===== config.mk =====
export PLATFORM = asap7
export DESIGN_NAME = reg_write_ctrl
export DESIGN_NICKNAME = d
export VERILOG_FILES = /design/src/rtl/reg_write_ctrl_pkg.sv /design/src/rtl/rwc_onehot_dec.sv /design/src/rtl/reg_write_ctrl.sv
export SDC_FILE = /design/constraint.sdc
export NUM_CORES = 1
export LEC_CHECK = 0
export ABC_AREA = 1
export BUFFER_PORTS_ARGS = -buffer_cell BUFx2_ASAP7_75t_R
export CAP_MARGIN = 20
export CORE_MARGIN = 1.2
export CORE_UTILIZATION = 50
export CORNER = BC
export CTS_BUF_LIST = BUFx4_ASAP7_75t_R
export DETAILED_ROUTE_END_ITERATION = 12
export PLACE_DENSITY = 0.79
export SLEW_MARGIN = 20
export SYNTH_ARGS = -nofsm -noshare
export SYNTH_HDL_FRONTEND = slang
export SYNTH_SLANG_ARGS = --single-unit

===== constraint.sdc =====
# times in ps, capacitances in fF
create_clock -name clock -period 203 [get_ports clock]
set_input_delay 30.45 -clock clock [delete_from_list [all_inputs] [get_ports clock]]
set_output_delay 30.45 -clock clock [all_outputs]
set_load 1 [all_outputs]

===== src/rtl/reg_write_ctrl_pkg.sv =====
// rtl/reg_write_ctrl_pkg.sv - shared constants and decode helper for the register write-port controller
//
// Contents:
//   LATENCY_MIN / LATENCY_MAX : legal pipeline depth range
//   COMMIT_CNT_W              : width of the committed-write counter
//   onehot_bit()              : one bit of an enabled one-hot decode
package reg_write_ctrl_pkg;

  localparam int unsigned LATENCY_MIN  = 1;
  localparam int unsigned LATENCY_MAX  = 4;
  localparam int unsigned COMMIT_CNT_W = 16;

  // Bit 'pos' of onehot(idx) gated by en. Written per bit so the decoder
  // can be elaborated for any ADDR_W without a fixed-width return type.
  function automatic logic onehot_bit(input int unsigned idx,
                                      input int unsigned pos,
                                      input logic        en);
    return en && (idx == pos);
  endfunction

endpackage


===== src/rtl/rwc_onehot_dec.sv =====
// rtl/rwc_onehot_dec.sv - ADDR_W to NUM_REGS one-hot decoder with enable
//
// Ports:
//   en_i   in  1         decode enable; output is all zero when low
//   idx_i  in  ADDR_W    index to decode
//   dec_o  out NUM_REGS  one-hot result, bit idx_i set when enabled
module rwc_onehot_dec
  import reg_write_ctrl_pkg::*;
#(
  parameter  int unsigned ADDR_W   = 2,
  localparam int unsigned NUM_REGS = 2 ** ADDR_W
) (
  input  logic                en_i,
  input  logic [ADDR_W-1:0]   idx_i,
  output logic [NUM_REGS-1:0] dec_o
);

  for (genvar i = 0; i < NUM_REGS; i++) begin : g_bit
    assign dec_o[i] = onehot_bit(32'(idx_i), i, en_i);
  end

endmodule


===== src/rtl/reg_write_ctrl.sv =====
// rtl/reg_write_ctrl.sv - register-file write-port controller with pipeline and hazard tracking
//
// Optional feature macro: REG_WRITE_CTRL_ZERO_REG_EN (register 0 hardwired,
// writes to it are accepted and dropped).
//
// Ports:
//   clock       in  1            system clock, rising edge
//   reset       in  1            synchronous active-high reset
//   req_valid   in  1            write-back request present
//   req_ready   out 1            request can be accepted this cycle
//   req_rd      in  ADDR_W       destination register index
//   req_data    in  DATA_W       data to write
//   wb_ready    in  1            register file commits this cycle
//   flush       in  1            discard all in-flight writes
//   rs_a        in  ADDR_W       source index A for hazard check
//   rs_b        in  ADDR_W       source index B for hazard check
//   reg_we      out NUM_REGS     one-hot write enable
//   wr_data     out DATA_W       data accompanying reg_we
//   pending     out NUM_REGS     registers targeted by any valid stage
//   hazard_a    out 1            pending[rs_a]
//   hazard_b    out 1            pending[rs_b]
//   commit_cnt  out 16           committed writes, wraps
module reg_write_ctrl
  import reg_write_ctrl_pkg::*;
#(
  parameter  int unsigned ADDR_W   = 2,
  parameter  int unsigned DATA_W   = 8,
  parameter  int unsigned LATENCY  = 1,
  localparam int unsigned NUM_REGS = 2 ** ADDR_W
) (
  input  logic                    clock,
  input  logic                    reset,
  input  logic                    req_valid,
  output logic                    req_ready,
  input  logic [ADDR_W-1:0]       req_rd,
  input  logic [DATA_W-1:0]       req_data,
  input  logic                    wb_ready,
  input  logic                    flush,
  input  logic [ADDR_W-1:0]       rs_a,
  input  logic [ADDR_W-1:0]       rs_b,
  output logic [NUM_REGS-1:0]     reg_we,
  output logic [DATA_W-1:0]       wr_data,
  output logic [NUM_REGS-1:0]     pending,
  output logic                    hazard_a,
  output logic                    hazard_b,
  output logic [COMMIT_CNT_W-1:0] commit_cnt
);

  if ((LATENCY < LATENCY_MIN) || (LATENCY > LATENCY_MAX)) begin : g_bad_latency
    $error("reg_write_ctrl: LATENCY must be within 1..4");
  end

  typedef struct packed {
    logic              valid;
    logic [ADDR_W-1:0] rd;
    logic [DATA_W-1:0] data;
  } stage_t;

  // Index 0 is the entry stage, LATENCY-1 drives the register file.
  stage_t                  stage_q [LATENCY];
  stage_t                  stage_d [LATENCY];
  logic [COMMIT_CNT_W-1:0] cnt_q;
  logic [COMMIT_CNT_W-1:0] cnt_d;

  logic                    valid_last;
  logic                    adv;
  logic                    accept;
  logic                    load_valid;
  logic                    commit;
  logic [NUM_REGS-1:0]     stage_dec [LATENCY];
  logic [NUM_REGS-1:0]     pending_w;

  assign valid_last = stage_q[LATENCY-1].valid;
  // An empty final stage never blocks; a full one moves only on commit.
  assign adv        = !valid_last || wb_ready;
  assign req_ready  = adv && !reset && !flush;
  assign accept     = req_valid && req_ready;
  assign commit     = valid_last && wb_ready;

`ifdef REG_WRITE_CTRL_ZERO_REG_EN
  // Writes to the hardwired zero register are consumed but enter as bubbles,
  // so they never reach reg_we, pending or the commit counter.
  assign load_valid = accept && (req_rd != '0);
`else
  assign load_valid = accept;
`endif

  always_comb begin
    stage_d = stage_q;
    if (flush) begin
      for (int s = 0; s < LATENCY; s++) begin
        stage_d[s].valid = 1'b0;
      end
    end else if (adv) begin
      stage_d[0].valid = load_valid;
      stage_d[0].rd    = req_rd;
      stage_d[0].data  = req_data;
      for (int s = 1; s < LATENCY; s++) begin
        stage_d[s] = stage_q[s-1];
      end
    end
  end

  // A commit in a flush cycle still happened at the register file.
  always_comb begin
    cnt_d = cnt_q;
    if (commit) begin
      cnt_d = cnt_q + COMMIT_CNT_W'(1);
    end
  end

  always_ff @(posedge clock) begin
    if (reset) begin
      for (int s = 0; s < LATENCY; s++) begin
        stage_q[s].valid <= 1'b0;
      end
      cnt_q <= '0;
    end else begin
      stage_q <= stage_d;
      cnt_q   <= cnt_d;
    end
  end

  // One decoder per stage; the final stage's decode doubles as reg_we.
  for (genvar s = 0; s < LATENCY; s++) begin : g_stage_dec
    rwc_onehot_dec #(
      .ADDR_W (ADDR_W)
    ) u_dec (
      .en_i  (stage_q[s].valid),
      .idx_i (stage_q[s].rd),
      .dec_o (stage_dec[s])
    );
  end

  always_comb begin
    pending_w = '0;
    for (int s = 0; s < LATENCY; s++) begin
      pending_w = pending_w | stage_dec[s];
    end
  end

  assign reg_we     = stage_dec[LATENCY-1];
  assign wr_data    = stage_q[LATENCY-1].data;
  assign pending    = pending_w;
  assign hazard_a   = pending_w[rs_a];
  assign hazard_b   = pending_w[rs_b];
  assign commit_cnt = cnt_q;

endmodule


* Yosys cells after proc, flatten, opt, wreduce, memory -nomap -nowiden *
Index checks and enable logic that the tools add are counted.

storage, ports and cells
  bits in writable memories = 0
  bits in read-only memories = 0
  logic and storage cells = 31
  bits in latches = 0
  register bits after elaboration = 27
  output and inout port bits = 35
  memories = 0

cells by class
  equal/unequal tests = 3
  bitwise operators = 2
  add/subtract/negate cells = 1
  div/mod/pow operators = 0
  shift-type cells = 0
  muxes and demuxes = 4
  magnitude comparators = 2
  reduce and logical (&&, ||, !) cells = 15
  multipliers = 0

operators with widths
  kind                                                                           count
  16-bit by 1-bit adder with 16-bit output (second input constant)               1
  1-bit logical AND                                                              8
  2-bit by 3-bit less-than comparator with 1-bit output (second input constant)  2
  1-bit binary-select mux with 2-bit select                                      2
  2-bit == test (second input constant)                                          2
  1-bit zero test                                                                3
  3-bit AND reduction                                                            1
  2-bit by 1-bit == test with 1-bit output (second input constant)               1
  2-bit zero test                                                                1
  1-bit 2-to-1 mux                                                               2
  1-bit NOT                                                                      2
  2-bit OR reduction                                                             1
  1-bit logical OR                                                               1

* Depth between registers and ports, before layout *
Gate-level depths: netlist of run 1.

  word-level depth = 5
  gate-level depth with buffers = 7
  gate-level depth less buffers = 7

* Cells and area by module *
Synthesis of run 1 repeated with hierarchy kept, for this count alone.

unflattened totals
  cell total of the unflattened synthesis = 210
  area total of the unflattened synthesis = 23.970 um^2

by module, submodules not included
  module          sequential area each (um^2)  cells an instance  times used  area an instance (um^2)
  reg_write_ctrl  7.873                        202                1           23.284
  rwc_onehot_dec  0.000                        8                  1           0.685

* Worst setup path before layout of run 1 *
Ideal clock, no wire load.

  path type = reg-to-output
  start point = register stage_q (netlist bit valid_last)
  end point = output hazard_a
  stages on the path, launching flop included = 6
  path slack = 48.8 ps
  path buffers = 0
  arrival time = 123.8 ps
  cell sequence = DFFHQNx1 INVx1 AND3x1 AO21x1 AOI21x1 NOR2x1

on the way
  word-level cells in the longest chain between the ends = 3
  elaborated cells on any way between the ends = 6
  classes of those cells = mux: 2; reduce/logical: 4

ends and longest elaborated chain
  what                                       RTL line                  RTL
  from (decl)                                reg_write_ctrl.sv:60      stage_t stage_q [LATENCY];
  from (signal assigned)                     reg_write_ctrl.sv:119     stage_q <= stage_d;
  1-bit logical AND                          reg_write_ctrl_pkg.sv:18  return en && (idx == pos);
  via pending[1]                             reg_write_ctrl.sv:43      output logic [NUM_REGS-1:0] pending,
  1-bit binary-select mux with 2-bit select  reg_write_ctrl.sv:145     assign hazard_a = pending_w[rs_a];
  1-bit 2-to-1 mux (implied by the code)     reg_write_ctrl.sv:145
  to (decl)                                  reg_write_ctrl.sv:44      output logic hazard_a,

The timed path passes the listed nets, and every way through them passes these cells. The select of a mux whose other input is x is not followed.

* Worst setup path after layout of run 1 *
  start point = register stage_q (netlist bit valid_last)
  end point = output hazard_a

on the way
  word-level cells in the longest chain between the ends = 3
  elaborated cells on any way between the ends = 6
  classes of those cells = mux: 2; reduce/logical: 4

ends and longest elaborated chain
  what                                         RTL line
  1-bit logical AND                            reg_write_ctrl_pkg.sv:18
  1-bit binary-select mux with 2-bit select *  reg_write_ctrl.sv:145
  1-bit 2-to-1 mux (implied by the code) *     reg_write_ctrl.sv:145

Mark *: on every way between the ends. The rest lies on a longest branch, timed or not. The select of a mux whose other input is x is not followed.

==> results.sh, run 1 <==
export IMPL_grt_pass1_wl_um=657
export IMPL_insertion_delay_ps=41
export IMPL_rows=24
export IMPL_routed_wirelength_um=396
export IMPL_hold_end="wr_data[7]"
export IMPL_yosysTopAreaCell="DFFHQNx1"
export IMPL_p_leak_uw=0.0155
export IMPL_hp_start="req_data[7]"
export IMPL_cp_end_kind="primary output"
export IMPL_grt_start_max_net_pins=16
export IMPL_io_pins=54
export IMPL_syn_avg_cell_area_um2=0.119
export IMPL_layout_common_cells="BUFx2 (52), INVx1 (34), DFFHQNx1 (27)"
export IMPL_drive_gt1_frac=0.418
export IMPL_antenna_left=0
export IMPL_worstSetupPathType="reg -> out"
export IMPL_area_delta_synth_final_pct=23.1
export IMPL_wl_per_cell_um=1.39
export IMPL_synth_seq_area_share=0.354
export IMPL_final_common_cell="BUFx2"
export IMPL_slew_headroom=0.722
export IMPL_via_per_inst=5.53
export IMPL_dp_hpwl_um=326
export IMPL_track_usage=0.0627
export IMPL_final_min_period_over_clock_period=0.987
export IMPL_yosysWarnings=1
export IMPL_crit_fanout=6
export IMPL_cts_reportedPaths_clkPinSlew_ps=21
export IMPL_dr_wl_m3_um=170
export IMPL_cts_tree="built"
export IMPL_wl_m4_um=45
export IMPL_drt_pass1_iterations=2
export IMPL_fin_util=0.642
export IMPL_drtIter0Drc=14
export IMPL_setup_violations=0
export IMPL_tightest_slew_ps=89.0
export IMPL_rsz0062_at_grt="yes"
export IMPL_cap_violations=0
export IMPL_grt_pass1_vias=1586
export IMPL_cp_required_ps=173
export IMPL_cp_arrival_ps=170
export IMPL_route_detailed_drc=0
export IMPL_hold_depth=2
export IMPL_yosysTopAreaCellShare=0.354
export IMPL_ir_worst_vdd_mv=5.12
export IMPL_clock_sinks=27
export IMPL_min_period_ps=200
export IMPL_core_um2=42.7
export IMPL_start_util=0.521
export IMPL_cts_max_level=1
export IMPL_clockBufferDepth=2
export IMPL_fin_cells=285
export IMPL_setup_slack_ps=2.57
export IMPL_overflow=0
export IMPL_setup_tns_ps=0
export IMPL_r2r_start="commit_cnt[2]"
export IMPL_hp_class="in -> reg"
export IMPL_syn_area_um2=22.2
export IMPL_synthCells=187
export IMPL_die_w_um=9.07
export IMPL_ys_seq_elements=27
export IMPL_power_uw=393
export IMPL_synthTopCellsByArea="DFFHQNx1 (35%), NOR2x1 (7.9%), INVx1 (7.5%), AND2x2 (5.9%), AO21x1 (5.5%)"
export IMPL_cts_root_buf="BUFx4"
export IMPL_antenna_cells=0
export IMPL_status="complete, no violations"
export IMPL_final_max_slew_violation_count=0
export IMPL_finalNetCount=257
export IMPL_die_y_um=9.07
export IMPL_r2r_end="commit_cnt[12]"
export IMPL_hold_viol_final=0
export IMPL_cts_buffers=3
export IMPL_pre_cts_ws_ps=32.3
export IMPL_cts_hold_buffers=0
export IMPL_place_inst=278
export IMPL_die_area_um2=82.3
export IMPL_vias=1577
export IMPL_m2_length_um=157
export IMPL_portBuffers=53
export IMPL_reg2regPathDepth=5
export IMPL_power_density_nw_per_um2=14400
export IMPL_critPathLaunchType="register"
export IMPL_synth_nets=206
export IMPL_gp_congestion=0.521
export IMPL_fmax_ghz=4.99
export IMPL_fin_skew_ps=2.49
export IMPL_synth_distinct_cells=23
export IMPL_reg2reg_slack_ps=45
## layout make-up
cell class | count | area [um2]
Clock buffer | 3 | 0.306
Timing Repair Buffer | 57 | 4.23
Tap cell | 48 | 1.40
Sequential cell | 27 | 7.87
Inverter | 40 | 1.84
Multi-Input combinational cell | 109 | 11.7
Fill cell | 245 | 15.3
Clock inverter | 1 | 0.0583
## state kept, by name (all words and copies together) (netlist names)
register and cells:
valid_last 1, wr_data 8, commit_cnt 16, stage_q 2
## cell usage after synthesis
master	count
NOR2x2	5
AND2x2	15
AO21x1	14
AND3x1	8
NAND2x1	11
NAND2x2	2
AND4x1	1
NOR2x1	20
BUFx3	1
INVx2	2
OAI21x1	7
INVx1	38
BUFx2	7
OA211x2	2
NAND3x1	4
NAND3x2	1
OR2x2	2
BUFx6f	3
AOI211x1	3
AOI21x1	6
DFFHQNx1	27
AO21x2	3
NOR3x1	5
## what timing repair did
item,4_1_cts,5_1_grt
setup buffers,1,2
setup endpoints to repair,3,3
gates cloned,0,0
pin swaps,0,5
gates resized for setup,1,7
## through the flow
step                area [um2]  hold slack, ps
detailed placement        26.6            45.6
CTS                       27.0           0.491
finish                    27.4            1.01
global placement          26.6            44.8
global route              27.4           0.220
floorplan                 22.2            34.0
## worst max-delay path: stages (launching register included)
cell,delay [ps]
DFFHQNx1,43
INVx2,14
AND3x2,25
AO21x1,16
AOI21x1,8
NOR2x1,8
BUFx2,14
## layer usage
layer	up-vias	global-route usage	part of all wire
M7	-	0	0
M6	0	0	0
M5	0	0.0289	0.058
M4	24	0.0247	0.11
M3	83	0.116	0.43
M2	802	0.137	0.40
M1	668	-	-
## worst max path at each step
stage          cells past startpoint   endpoint       start  slack, ps
3_3_place_gp                       5  req_ready       reset         34
6_report                           6   hazard_a  valid_last          3
2_1_floorplan                      5   hazard_a  valid_last         49
5_1_grt                            6   hazard_a  valid_last         -4
4_1_cts                            6   hazard_a  valid_last        0.3
3_5_place_dp                       6   hazard_a  valid_last         32
## power breakdown
| part | leakage, uW | internal [uW] | switching [uW] | total [uW] |
|---|---|---|---|---|
| sequential | 0.00436 | 215 | 5.31 | 220 |
| combinational | 0.0108 | 40.7 | 33.9 | 74.6 |
| clock | 0.000261 | 37.5 | 61.1 | 98.6 |
| total | 0.0155 | 293 | 100 | 393 |
## cell families (layout without fill, tap and decap cells)
| family | count (synthesis) | in the layout | synth area share |
|---|---|---|---|
| and+or+nand+nor | 74 | 74 | 0.349 |
| DFF | 27 | 27 | 0.354 |
| buffers and inverters | 51 | 101 | 0.126 |
| AOI/OAI and AO/OA | 35 | 35 | 0.171 |
No activity file was read; power rests on OpenSTA's default activity.
==> run 2: changes to the inputs <==
CORE_UTILIZATION = 49   (was 50)
MAX_ROUTING_LAYER = M5   (was default)
PLACE_DENSITY = 0.76   (was 0.79)
SYNTH_HIERARCHICAL = 1   (was default)
SYNTH_MINIMUM_KEEP_SIZE = 0   (was default)
==> results.sh, run 2 <==
export IMPL_crit_fanout=4
export IMPL_cp_arrival_ps=182
export IMPL_critPathLaunchType="register"
export IMPL_hold_viol_final=0
export IMPL_portBuffers=53
export IMPL_antenna_left=0
export IMPL_synthTopCellsByArea="DFFHQNx1 (33%), NOR2x1 (8.4%), AO21x1 (8.0%), INVx1 (6.9%), AND2x2 (6.6%)"
export IMPL_seq_area_um2=7.87
export IMPL_synth_most_common_cell="INVx1"
export IMPL_fin_util=0.624
export IMPL_multi_input_area_um2=12.8
export IMPL_die_area_um2=88.2
export IMPL_hold_depth=2
export IMPL_drt_pass1_iterations=2
export IMPL_fin_skew_ps=1.99
export IMPL_wl_per_cell_um=1.32
export IMPL_cap_violations=0
export IMPL_drive_gt1_frac=0.445
export IMPL_cellInternalPower_uw=305
export IMPL_ys_seq_elements=27
export IMPL_ys_top_cells_by_count="INVx1 (38), DFFHQNx1 (27), NOR2x1 (23)"
export IMPL_syn_area_um2=24.0
export IMPL_rsz0062_at_grt="yes"
export IMPL_die_y_um=9.39
export IMPL_grt_pass1_vias=1621
export IMPL_tightest_slew_ps=64.2
export IMPL_fmax_ghz=4.70
export IMPL_cts_root_buf="BUFx4"
export IMPL_ys_flop_type="DFFHQNx1"
export IMPL_overflow=0
export IMPL_worstSetupPathType="reg -> out"
export IMPL_final_max_slew_violation_count=0
export IMPL_violations="negative setup slack"
export IMPL_final_min_period_over_clock_period=1.05
export IMPL_synth_distinct_cells=25
export IMPL_largest_reg_flops=16
export IMPL_cts_buffers=3
export IMPL_yosysTopAreaCell="DFFHQNx1"
export IMPL_die_w_um=9.39
export IMPL_finalNetCount=276
export IMPL_synth_seq_area_share=0.328
export IMPL_setup_slack_ps=-9.92
export IMPL_synthCells=210
export IMPL_switchingPower_uw=104
export IMPL_dp_hpwl_um=336
export IMPL_drtIter0Drc=17
export IMPL_cts_tree="built"
export IMPL_start_util=0.514
export IMPL_setup_violations=2
export IMPL_yosysWarnings=33
export IMPL_insertion_delay_ps=40
export IMPL_core_um2=46.7
export IMPL_antenna_cells=0
export IMPL_io_pins=54
export IMPL_final_common_cell="BUFx2"
export IMPL_area_delta_synth_final_pct=21.5
export IMPL_route_detailed_drc=0
export IMPL_fillers=275
export IMPL_ir_worst_vdd_mv=3.60
export IMPL_grt_start_max_net_pins=15
export IMPL_vias=1621
export IMPL_syn_avg_cell_area_um2=0.114
export IMPL_hp_class="in -> reg"
export IMPL_yosysTopAreaCellShare=0.328
export IMPL_seqPwrFrac=0.536
export IMPL_ys_async_sr_fraction=0
export IMPL_slew_headroom=0.799
export IMPL_p_leak_uw=0.0170
export IMPL_power_density_nw_per_um2=14000
export IMPL_via_per_inst=5.30
export IMPL_clock_sinks=27
export IMPL_routed_wirelength_um=405
export IMPL_cp_end_kind="primary output"
export IMPL_min_period_ps=213
export IMPL_cts_reportedPaths_clkPinSlew_ps=20
export IMPL_rows=25
export IMPL_track_usage=0.0774
export IMPL_pre_cts_ws_ps=21.2
export IMPL_clkPwrFrac=0.259
export IMPL_reg2reg_slack_ps=42
export IMPL_layout_common_cells="BUFx2 (51), INVx1 (35), DFFHQNx1 (27)"
export IMPL_grt_pass1_wl_um=690
export IMPL_power_uw=409
export IMPL_clockBufferDepth=2
export IMPL_cp_required_ps=173
export IMPL_reg2regPathDepth=7
export IMPL_synth_nets=229
export IMPL_setup_tns_ps=-18.6
export IMPL_gp_congestion=0.550
export IMPL_switching_share=0.254
export IMPL_status="finished with violations"
export IMPL_cts_max_level=1
export IMPL_power_frac_comb=0.205
run 2: power groups by stage:
stage / Clock [uW] / Combinational, uW / Sequential [uW]
finish: 106 / 83.9 / 219
global route: 112 / 88.9 / 220
CTS: 108 / 84.4 / 219
detailed placement: 0 / 80.7 / 227
global placement: 0 / 80.1 / 227
floorplan: 0 / 63.0 / 227
run 2: critical path, cell delays in order, from the launching register on:
cell,delay (ps)
DFFHQNx1,48
INVx4,11
NAND2x2,12
NOR2x2,12
AOI21x1,10
INVx1,6
AO21x1,15
AND2x2,13
BUFx3,12
run 2: kinds of logic (layout without fill, tap and decap cells):
family	Yosys count	count (layout)	share of synthesized area
flip-flops	27	27	0.328
AO/OA/AOI/OAI	37	37	0.152
buffers and inverters	62	108	0.144
AND/OR/NAND/NOR	84	84	0.375
run 2: cell type report:
cell class,instances,share of cell area
tap,50,0.0501
inverter,46,0.0766
sequential,27,0.270
clock buffer,4,0.0140
multi-input combinational,121,0.440
timing repair buffer,58,0.149
run 2: layer usage:
layer | share of wire | vias up | wire length (um) | track usage
M1 | - | 709 | - | -
M2 | 0.46 | 815 | 187 | 0.143
M3 | 0.43 | 73 | 174 | 0.110
M4 | 0.057 | 24 | 23 | 0.0125
M5 | 0.047 | 0 | 19 | 0.0255
M6 | 0 | 0 | 0 | -
M7 | 0 | - | 0 | -
run 2: final timing paths:
check,start,end
worst max-delay path,valid_last,hazard_a
worst max register to register,valid_last,commit_cnt[12]
worst min register to register,commit_cnt[5],commit_cnt[5]
worst min-delay path,req_data[4],wr_data[4]
run 2: what timing repair did:
action,CTS,global route
pin swaps,6,0
hold buffers,0,0
gates resized for setup,7,1
setup buffers,2,0
setup endpoints to repair,3,3
run 2: per-stage QoR:
stage          hold WS (ps)  std cells  cell area, um2
3_5_place_dp           46.2        300            28.3
2_1_floorplan          34.0        210            24.0
6_report               1.37        306            29.1
5_1_grt               0.945        306            29.1
3_3_place_gp           46.0        300            28.3
4_1_cts                1.06        306            29.1
==> run 3: changes to the inputs <==
BUFFER_PORTS_ARGS = default   (was -buffer_cell BUFx2_ASAP7_75t_R)
DONT_BUFFER_PORTS = 1   (was default)
PLACE_DENSITY = 0.73   (was 0.76)
==> results.sh, run 3 (synthesis gave the netlist of run 2 again) <==
export IMPL_slew_headroom=0.703
export IMPL_m2_length_um=147
export IMPL_clockBufferDepth=2
export IMPL_tightest_slew_ps=94.9
export IMPL_die_w_um=9.39
export IMPL_cp_num_buf_inv=3
export IMPL_largest_reg_flops=16
export IMPL_antenna_left=0
export IMPL_final_min_period_over_clock_period=1.00
export IMPL_start_util=0.514
export IMPL_clock_sinks=27
export IMPL_dpl_cell_area_um2=24.2
export IMPL_dp_hpwl_um=312
export IMPL_violations="negative setup slack"
export IMPL_fmax_ghz=4.91
export IMPL_cts_root_buf="BUFx4"
export IMPL_r2r_start="valid_last"
export IMPL_worstSetupPathType="reg -> out"
export IMPL_gp_congestion=0.533
export IMPL_hp_class="in -> reg"
export IMPL_setup_violations=2
export IMPL_crit_path_top_delay_cell="DFFHQNx1"
export IMPL_cp_arrival_ps=173
export IMPL_critPathLaunchType="register"
export IMPL_cp_slowest_stage_delay_ps=41
export IMPL_dr_wl_m3_um=182
export IMPL_crit_fanout=4
export IMPL_hold_viol_final=0
export IMPL_place_inst=245
export IMPL_status="finished with violations"
export IMPL_cts_max_level=1
export IMPL_routed_wirelength_um=397
export IMPL_portBuffers=0
export IMPL_cts_tree="built"
export IMPL_drive_gt1_frac=0.368
export IMPL_grt_pass1_vias=1422
export IMPL_cap_violations=0
export IMPL_finalNetCount=243
export IMPL_insertion_delay_ps=42
export IMPL_antenna_cells=0
export IMPL_hold_depth=2
export IMPL_layout_common_cells="INVx1 (35), DFFHQNx1 (26), AO21x1 (22), BUFx2 (22), NOR2x1 (21)"
export IMPL_fin_cells=273
export IMPL_crit_family="flip-flops"
export IMPL_reg2reg_slack_ps=37
export IMPL_drtIter0Drc=5
export IMPL_path_common_cell="INVx2"
export IMPL_die_y_um=9.39
export IMPL_wl_per_cell_um=1.45
export IMPL_reg2regPathDepth=7
export IMPL_hp_start="req_data[2]"
export IMPL_dr_max_layer_used="M5"
export IMPL_pre_cts_ws_ps=20.1
export IMPL_cp_required_ps=173
export IMPL_power_density_nw_per_um2=14900
export IMPL_route_detailed_drc=0
export IMPL_rows=25
export IMPL_cts_buffers=3
export IMPL_ir_worst_vdd_mv=3.23
export IMPL_cts_reportedPaths_clkPinSlew_ps=22
export IMPL_cp_end_kind="primary output"
export IMPL_final_max_slew_violation_count=0
export IMPL_path_cells="INVx2 > INVx2 > NAND2x2 > NOR2x2 > AOI21x1 > INVx1 > AO21x1 > AND2x2"
export IMPL_final_common_cell="INVx1"
export IMPL_fin_area_um2=26.7
export IMPL_setup_slack_ps=-0.790
export IMPL_track_usage=0.0736
export IMPL_hold_end="wr_data[2]"
export IMPL_die_area_um2=88.2
export IMPL_p_leak_uw=0.0149
export IMPL_grt_start_max_net_pins=17
export IMPL_rsz0062_at_grt="yes"
export IMPL_grt_pass1_wl_um=643
export IMPL_core_um2=46.7
export IMPL_overflow=0
export IMPL_via_per_inst=5.56
export IMPL_io_pins=54
export IMPL_vias=1517
export IMPL_wl_m4_um=48
export IMPL_min_period_ps=204
export IMPL_r2r_end="wr_data[3]"
export IMPL_fin_skew_ps=2.47
export IMPL_drt_pass1_iterations=2
export IMPL_area_delta_synth_final_pct=11.2
==> run 3: timing repair <==
action | 4_1_cts | 5_1_grt
hold endpoints to repair | 15 | 6
cloned | 0 | 0
hold buffers | 16 | 6
pin swaps | 2 | 1
setup endpoints to repair | 2 | 3
gates resized for setup | 6 | 1
setup buffers | 2 | 0
==> run 3: area by class of cell <==
cell class                      instances  area, um2
Timing Repair Buffer                   25       1.87
Sequential cell                        27       7.89
Tap cell                               50       1.46
Inverter                               46       2.23
Clock buffer                            3      0.306
Clock inverter                          1     0.0875
Fill cell                             248       20.0
Multi-Input combinational cell        121       12.8
==> run 3: per-layer routing <==
layer  vias up  GRT usage
M6           0          -
M5           0     0.0178
M3          84      0.111
M7           -          -
M2         764      0.113
M4          26     0.0343
M1         643          -
==> run 3: worst max path at each step <==
stage          cells after the start  slack, ps  startpoint  endpoint
6_report                           8       -0.8  stage_q[9]  hazard_b
2_1_floorplan                      6         28  valid_last  hazard_a
3_5_place_dp                       6         20  valid_last  hazard_b
4_1_cts                            8         -2  stage_q[9]  hazard_a
5_1_grt                            8         -9  stage_q[9]  hazard_a
3_3_place_gp                       6         22  valid_last  hazard_a
==> run 3: stage by stage <==
stage	hold slack, ps	utilization	total power (uW)	TNS [ps]
floorplan	34.0	-	290	0
global placement	34.2	0.520	284	0
detailed placement	34.4	0.520	284	0
CTS	0.0143	0.562	395	-4.30
global route	0.160	0.571	408	-18.0
finish	1.01	0.571	396	-1.28
==> run 3: power breakdown <==
| part | switching (uW) | total, uW | internal [uW] |
|---|---|---|---|
| Clock | 65.2 | 104 | 39.1 |
| Combinational | 37.1 | 72.6 | 35.5 |
| Sequential | 4.50 | 219 | 215 |
| Total | 107 | 396 | 289 |
